File: config.mk
export PLATFORM = ihp-sg13g2
export DESIGN_NAME = main_fsm_ctrl
export DESIGN_NICKNAME = d
export VERILOG_FILES = /design/src/rtl/ctrl_pkg.sv /design/src/rtl/mul_class_dec.sv /design/src/rtl/main_fsm_ctrl.sv
export SDC_FILE = /design/constraint.sdc
export NUM_CORES = 1
export LEC_CHECK = 0
export ABC_AREA = 1
export ABC_CLOCK_PERIOD_IN_PS = 1200
export BUFFER_PORTS_ARGS = -buffer_cell sg13g2_buf_2
export CAP_MARGIN = 20
export CORE_AREA = 25 25 88 91
export DETAILED_ROUTE_END_ITERATION = 6
export DIE_AREA = 0 0 113 116
export PLACE_DENSITY = 0.43
export SYNTH_ARGS = -nofsm -noshare
export SYNTH_HDL_FRONTEND = slang
export SYNTH_SLANG_ARGS = --single-unit
File: constraint.sdc
create_clock -name clk -period 1.2 [get_ports clk]
set_input_delay 0.36 -clock clk [delete_from_list [all_inputs] [get_ports clk]]
set_output_delay 0.36 -clock clk [all_outputs]
set_load 0.05 [all_outputs]
File: src/rtl/ctrl_pkg.sv
// ctrl_pkg
// Shared encodings for the multicycle control path: FSM state codes,
// ALUSrcB / ResultSrc mux selects, multiply class codes and the
// instruction Op classes. Imported by main_fsm_ctrl and mul_class_dec,
// and by the ALU decoder that reuses mul_class_dec.
package ctrl_pkg;

    typedef enum logic [3:0] {
        S_FETCH  = 4'd0,
        S_DECODE = 4'd1,
        S_MEMADR = 4'd2,
        S_MEMRD  = 4'd3,
        S_MEMWB  = 4'd4,
        S_MEMWR  = 4'd5,
        S_EXECR  = 4'd6,
        S_EXECI  = 4'd7,
        S_ALUWB  = 4'd8,
        S_BRANCH = 4'd9,
        S_MULWB  = 4'd10
    } state_t;

    localparam logic [1:0] SRCB_RD2  = 2'b00;
    localparam logic [1:0] SRCB_IMM  = 2'b01;
    localparam logic [1:0] SRCB_FOUR = 2'b10;

    localparam logic [1:0] RES_ALUOUT    = 2'b00;
    localparam logic [1:0] RES_DATA      = 2'b01;
    localparam logic [1:0] RES_ALURESULT = 2'b10;

    localparam logic [1:0] MUL_NONE = 2'b00;
    localparam logic [1:0] MUL_32   = 2'b01;
    localparam logic [1:0] MUL_U64  = 2'b10;
    localparam logic [1:0] MUL_S64  = 2'b11;

    localparam logic [1:0] OP_DP  = 2'b00;
    localparam logic [1:0] OP_MEM = 2'b01;
    localparam logic [1:0] OP_BR  = 2'b10;

endpackage

File: src/rtl/mul_class_dec.sv
// mul_class_dec
// Combinational decode of the multiply class out of the instruction fields.
// Ports:
//   op      in  2  Instr[27:26]
//   funct   in  6  Instr[25:20]
//   mul_nib in  4  Instr[7:4], 4'b1001 marks the multiply class
//   mul_sel out 2  00 none, 01 MUL, 10 UMULL, 11 SMULL
module mul_class_dec (
    input  logic [1:0] op,
    input  logic [5:0] funct,
    input  logic [3:0] mul_nib,
    output logic [1:0] mul_sel
);
    import ctrl_pkg::*;

    // Only the data-processing class with the 1001 nibble is a multiply.
    // Funct[5:3] separates 32-bit MUL from the long forms, and Funct[2]
    // is the signed bit that picks SMULL over UMULL.
    always_comb begin
        mul_sel = MUL_NONE;
        if (op == OP_DP && mul_nib == 4'b1001) begin
            if (funct[5:3] == 3'b000) begin
                mul_sel = MUL_32;
            end else if (funct[5:3] == 3'b001) begin
                mul_sel = funct[2] ? MUL_S64 : MUL_U64;
            end
        end
    end

    // The accumulate / set-flags bits do not affect the class.
    logic unused_funct;
    assign unused_funct = ^funct[1:0];

endmodule

File: src/rtl/main_fsm_ctrl.sv
// main_fsm_ctrl
// Multicycle main control FSM. Sequences fetch, decode, load/store,
// data-processing, branch and the multiply forms, producing every
// per-cycle enable and mux select of the datapath. Outputs are decoded
// from the state register; MulSel is captured in DECODE and held until
// the return to FETCH.
// Ports:
//   clk, reset (synchronous, active-high)
//   Op, Funct, MulNib       decoded fields of the latched instruction
//   IRWrite, AdrSrc, ALUSrcA, ALUSrcB, ResultSrc   datapath controls
//   NextPC, RegW, RegWHi, MemW, Branch, ALUOp, MulSel  qualifiers
//   State                   current state (debug)
// Optional build macro MEM_WAIT_EN adds MemReady / MemFault and memory
// wait states with a WAIT_LIMIT timeout.
module main_fsm_ctrl #(
    parameter int STATE_W    = 4,
    parameter int WAIT_LIMIT = 15
) (
    input  logic               clk,
    input  logic               reset,
    input  logic [1:0]         Op,
    input  logic [5:0]         Funct,
    input  logic [3:0]         MulNib,
`ifdef MEM_WAIT_EN
    input  logic               MemReady,
    output logic               MemFault,
`endif
    output logic               IRWrite,
    output logic               AdrSrc,
    output logic               ALUSrcA,
    output logic [1:0]         ALUSrcB,
    output logic [1:0]         ResultSrc,
    output logic               NextPC,
    output logic               RegW,
    output logic               RegWHi,
    output logic               MemW,
    output logic               Branch,
    output logic               ALUOp,
    output logic [1:0]         MulSel,
    output logic [STATE_W-1:0] State
);
    import ctrl_pkg::*;

    state_t     state_q, state_d;
    logic [1:0] mul_dec;
    logic [1:0] mul_sel_q, mul_sel_d;

    mul_class_dec u_mul_class_dec (
        .op      (Op),
        .funct   (Funct),
        .mul_nib (MulNib),
        .mul_sel (mul_dec)
    );

`ifdef MEM_WAIT_EN
    localparam int WAIT_W = $clog2(WAIT_LIMIT + 1);

    logic [WAIT_W-1:0] wait_cnt_q, wait_cnt_d;
    logic              fault_q, fault_d;
    logic              mem_wait;
    logic              timeout;

    // A memory state that has not seen MemReady is stalling; once it has
    // stalled WAIT_LIMIT cycles the access is abandoned.
    always_comb begin
        mem_wait = (state_q == S_FETCH || state_q == S_MEMRD ||
                    state_q == S_MEMWR) && !MemReady;
        timeout  = mem_wait && (wait_cnt_q == WAIT_W'(WAIT_LIMIT));
    end
`else
    logic unused_wait_limit;
    assign unused_wait_limit = ^WAIT_LIMIT;
`endif

    // State register plus the MulSel capture; everything clears on reset.
    always_ff @(posedge clk) begin
        if (reset) begin
            state_q    <= S_FETCH;
            mul_sel_q  <= MUL_NONE;
`ifdef MEM_WAIT_EN
            wait_cnt_q <= '0;
            fault_q    <= 1'b0;
`endif
        end else begin
            state_q    <= state_d;
            mul_sel_q  <= mul_sel_d;
`ifdef MEM_WAIT_EN
            wait_cnt_q <= wait_cnt_d;
            fault_q    <= fault_d;
`endif
        end
    end

    // Next-state logic. Long multiplies leave EXECR for MULWB so both
    // halves are written back together; Op = 11 is treated as a no-op.
    always_comb begin
        state_d = S_FETCH;
        case (state_q)
            S_FETCH:  state_d = S_DECODE;
            S_DECODE: begin
                case (Op)
                    OP_BR:   state_d = S_BRANCH;
                    OP_MEM:  state_d = S_MEMADR;
                    OP_DP:   state_d = Funct[5] ? S_EXECI : S_EXECR;
                    default: state_d = S_FETCH;
                endcase
            end
            S_MEMADR: state_d = Funct[0] ? S_MEMRD : S_MEMWR;
            S_MEMRD:  state_d = S_MEMWB;
            S_MEMWB:  state_d = S_FETCH;
            S_MEMWR:  state_d = S_FETCH;
            S_EXECR:  state_d = mul_sel_q[1] ? S_MULWB : S_ALUWB;
            S_EXECI:  state_d = S_ALUWB;
            default:  state_d = S_FETCH;
        endcase
`ifdef MEM_WAIT_EN
        if (mem_wait) begin
            state_d = state_q;
        end
        if (timeout) begin
            state_d = S_FETCH;
        end
`endif
    end

    // MulSel is taken from the decoder while in DECODE and frozen for the
    // rest of the instruction, so EXECR can choose its writeback path.
    always_comb begin
        mul_sel_d = mul_sel_q;
        if (state_q == S_DECODE) begin
            mul_sel_d = mul_dec;
        end
        if (state_d == S_FETCH) begin
            mul_sel_d = MUL_NONE;
        end
    end

`ifdef MEM_WAIT_EN
    // The wait counter only runs while a memory state is stalled and
    // restarts on any state change or after a timeout.
    always_comb begin
        wait_cnt_d = '0;
        fault_d    = fault_q;
        if (mem_wait && !timeout) begin
            wait_cnt_d = wait_cnt_q + 1'b1;
        end
        if (timeout) begin
            fault_d = 1'b1;
        end
    end

    assign MemFault = fault_q;
`endif

    // Moore output decode. With memory waits, the fetch only commits
    // (IR load and PC advance) in the cycle the memory is ready.
    always_comb begin
        IRWrite   = 1'b0;
        AdrSrc    = 1'b0;
        ALUSrcA   = 1'b0;
        ALUSrcB   = SRCB_RD2;
        ResultSrc = RES_ALUOUT;
        NextPC    = 1'b0;
        RegW      = 1'b0;
        RegWHi    = 1'b0;
        MemW      = 1'b0;
        Branch    = 1'b0;
        ALUOp     = 1'b0;
        case (state_q)
            S_FETCH: begin
`ifdef MEM_WAIT_EN
                IRWrite = MemReady;
                NextPC  = MemReady;
`else
                IRWrite = 1'b1;
                NextPC  = 1'b1;
`endif
                ALUSrcA   = 1'b1;
                ALUSrcB   = SRCB_FOUR;
                ResultSrc = RES_ALURESULT;
            end
            S_DECODE: begin
                ALUSrcA   = 1'b1;
                ALUSrcB   = SRCB_FOUR;
                ResultSrc = RES_ALURESULT;
            end
            S_MEMADR: ALUSrcB = SRCB_IMM;
            S_MEMRD:  AdrSrc = 1'b1;
            S_MEMWB: begin
                ResultSrc = RES_DATA;
                RegW      = 1'b1;
            end
            S_MEMWR: begin
                AdrSrc = 1'b1;
                MemW   = 1'b1;
            end
            S_EXECR:  ALUOp = 1'b1;
            S_EXECI: begin
                ALUSrcB = SRCB_IMM;
                ALUOp   = 1'b1;
            end
            S_ALUWB:  RegW = 1'b1;
            S_MULWB: begin
                RegW   = 1'b1;
                RegWHi = 1'b1;
            end
            S_BRANCH: begin
                ALUSrcB   = SRCB_IMM;
                ResultSrc = RES_ALURESULT;
                Branch    = 1'b1;
            end
            default: ;
        endcase
    end

    assign MulSel = (state_q == S_DECODE) ? mul_dec : mul_sel_q;
    assign State  = STATE_W'(state_q);

endmodule

==> run summary <==
The cell at the slowest stage of the critical path is sg13g2_nor4_2. The tree is rooted in a sg13g2_buf_2. CTS saw 6 sinks.

In this design, the stage delay of the slowest critical-path cell is around 130 ps. The violation count after the first detailed-route iteration came out at 42. The TritonCTS clock tree is built. The post-layout net count is about 160. The later pin in the worst-skew pair is clocked with a latency of 140 ps. In the routed layout, each cell is associated on average with a via count of ~4.4. The share of the synthesized area in the top cell type is 33.20%. The final antenna-violating net count came out at 0.

The die outline area is 0.01311 mm^2. The number of global-route vias before repair is slightly above 700. The number of storage elements in the synthesis netlist is 6. The number of antenna violations at the first check in global routing is 0. Across the run, the number of max-cap violations was 0. The flow ran to the end, but the final reports show violations. The sequential cell area came out at approximately 300 um^2.

The post-placement cell count is roughly 130. The signal on the critical path passes through buf_2, nor4_2, nand2_1, nand2_2, nand3b_1, inv_2, buf_8. The deepest clock path buffer count came out at 2. The number of instances in the synthesized netlist came out at 83. The number of buffers and inverters on the critical path is 3. The worst-margin pin slew is about 140 ps.

Setup repair after global routing could not meet its margin everywhere. Among all cell types in the netlist, the one instantiated most often is sg13g2_nand2_1. The first detailed-routing pass ran for 4 iterations. The finished layout holds roughly 150 standard cells, fillers aside. The critical hold path startpoint is reset.

The maximum clock rate came out at a little under 800 MHz. The hold violation total from the final report was 0. The final setup violation count is 8. The max-fanout violation count is 0.

The data arrival at the endpoint of the critical path came out at roughly 940 ps. The number of inserted filler cells in the final layout came out at between 200 and 300. The number of buffers inserted for hold repair after clock tree synthesis came out at 0. The number of antenna diodes in the final layout is 0. Summing the areas of all xor and xnor instances in the mapped netlist gives 0% of the synthesized area. In the final layout, the multi-input gates occupy roughly 560 um^2.

The area of the core came out at 0.004010 mm^2. The fraction of the yosys area taken by sequential cells is approximately 33%. The count of input and output buffers came out at 31. The clock transition time at the flip-flop clock pins of the worst setup and hold paths is 40 ps. The slack of the critical path is -95.13 ps.

The total clock buffers created by CTS is 3. The final design utilization is between 40% and 50%. Power spread over the standard cell area amounts to approximately 470 mW/mm^2. CTS built an H-tree with a depth of 1. The worst supply voltage drop on vdd is 9.162 mV.

The final reports fail on negative setup slack. The overflow left after global routing is 0. On the final layout, the worst hold slack is roughly 340 ps. Counting I/O delays and the setup requirement, the final critical path takes around 1300 ps.

By count the netlist is led by sg13g2_nand2_1, sg13g2_inv_1, sg13g2_nor2_1. Summing the areas of all and, or, nand and nor instances in the mapped netlist gives ~43% of the synthesized area. The global router's overall resource usage is under 10%.

The type of the most critical hold path is input pin to flop. The netlist uses 19 different library cells. The number of synthesis warnings came out at 1.

Entering global routing, the biggest net connects 7 pins. For this run, design rule violations remaining after detail routing come to 0. Compared with the post-synthesis result, the final layout area differs by 95.29%. Routability-driven placement finished with a final weighted congestion of approximately 0.53. The synthesized area per cell came out at roughly 11 um^2. Detailed routing inserted a total of between 600 and 700 vias. The estimated wirelength of the detail-placed design came out at about 2.3 mm. The die span in y came out at 116 um. By area, the combinational part of the netlist is dominated by simple AND/OR/NAND/NOR gates. STA classifies the critical path startpoint as an input pin. The data required time at the worst endpoint came out at approximately 840 ps. In this run the core area contains 17 standard-cell rows. After synthesis, the cell types taking the most area are sg13g2_dfrbpq_1, sg13g2_nand2_1, sg13g2_inv_1, sg13g2_nor2_1, sg13g2_a21oi_1. The startpoint of the most critical register-to-register path is State[0]$_SDFF_PP0_.

The biggest fanout along the worst timing path came out at 2. The total leakage power came out at 150.8 nW. The leading area contributor after synthesis is sg13g2_dfrbpq_1. The most common flop cell mapped by yosys is sg13g2_dfrbpq_1. After synthesis the cells add up to ~900 um^2.

The final number of max-transition violations is 0. Headroom to the max-slew limit came out at between 90 and 100%. The first-pass GRT wire length is 4.500 mm. The layout cell share with drive strength beyond 1 is between 50 and 60%. The compound-cell area share of the yosys netlist came out at under 10%. The cell type group with the largest total delay on the critical path is simple AND/OR/NAND/NOR gates. The first element of the critical path is Op[1]. The average wire length per cell after detail routing came out at approximately 18 um. The final cycle utilization of the critical path is 107.9%. Across the routed clock network, the largest skew measured is roughly 4.7 ps.

Across the placement rows, the number of tap cells is 0. The final routed wirelength across all metal layers came out at roughly 2.8 mm. The die span in x is 113 um. The critical path class is input pin to primary output. Pin placement for this block handled 33 I/O pins.

STA classifies the critical path endpoint as a primary output. The share of synthesized area spent on multiplexers came out at 0%. Once the floorplan was initialized, standard cells occupied 22.08% of the core.
where the power goes:
| group | internal [mW] | switching (mW) |
|---|---|---|
| clock network | 0.0584 | 0.0441 |
| logic | 0.175 | 0.224 |
| registers | 0.296 | 0.00680 |
| total | 0.530 | 0.275 |
repair_timing:
item / in CTS / in global routing
pin swaps: 5 / 3
gates cloned: 0 / 0
setup endpoints to repair: 13 / 16
resized for setup: 35 / 12
setup buffers: 11 / 2
layout make-up:
cell class	instances	share of cell area, %
timing repair buffer	59	38.51
multi-input combinational	54	32.11
sequential	6	17.42
inverter	20	7.450
tie	6	2.518
clock buffer	4	1.994
state kept, by name (all words and copies together) (netlist names):
register	count
State	4
mul_sel_q	2
stage by stage:
| stage | setup WS, ps | total power, mW | TNS, ps | instance area, um^2 |
|---|---|---|---|---|
| after floorplan | -28.04 | 0.5167 | -83.39 | 999.7 |
| after global placement | -180.7 | 0.6012 | -313.3 | 1366 |
| after detailed placement | -170.2 | 0.6020 | -294.3 | 1366 |
| after CTS | -106.1 | 0.7917 | -392.2 | 1673 |
| after global routing | -237.5 | 0.8563 | -1273 | 1729 |
| final | -95.13 | 0.8052 | -342.2 | 1729 |
cells by family (layout without fill, tap and decap cells):
group	count (synthesis)	after routing
simple gates	46	46
buf+inv	22	83
compound gates	8	8
flops	6	6
other cells	1	6
worst register-to-register path, stage by stage (launching register included):
cell and delay, ps:
sg13g2_dfrbpq_2 200, sg13g2_inv_4 30, sg13g2_nor2_2 60, sg13g2_inv_2 40, sg13g2_nor2_2 80, sg13g2_inv_2 50, sg13g2_nand2_2 30, sg13g2_inv_2 20
sg13g2_o21ai_1 130, sg13g2_buf_1 100, sg13g2_buf_1 70, sg13g2_buf_1 60, sg13g2_buf_2 70, sg13g2_buf_2 70, sg13g2_buf_2 60, sg13g2_buf_2 70
sg13g2_a21oi_2 30
metal layers:
layer   up-vias  global-route usage (%)  wire [um]
Metal4        0                       0         10
Metal3        6                   4.787       1216
Metal1      377                       -          -
Metal2      267                   7.982       1528
Metal5        -                       0          0
worst paths after layout:
check	endpoint	slack, ps	depth (start not counted)
worst min register to register	State[1]$_SDFF_PP0_	440	4
worst max register to register	mul_sel_q[1]$_SDFF_PP0_	-70	16
worst max-delay path	MulSel[0]	-100	7
worst min-delay path	State[1]$_SDFF_PP0_	340	2
placed cells by master, fill, tap and decap left out, drive strengths merged:
cell	n
buf	63
nand2	21
inv	20
nor2	14
tiehi	6
dfrbpq	6
a21oi	5
o21ai	3
nor4	2
nand3b	2
or2	2
nand3	2
nor2b	1
nand2b	1
nor3	1
No activity file was read; power rests on OpenSTA's default activity.
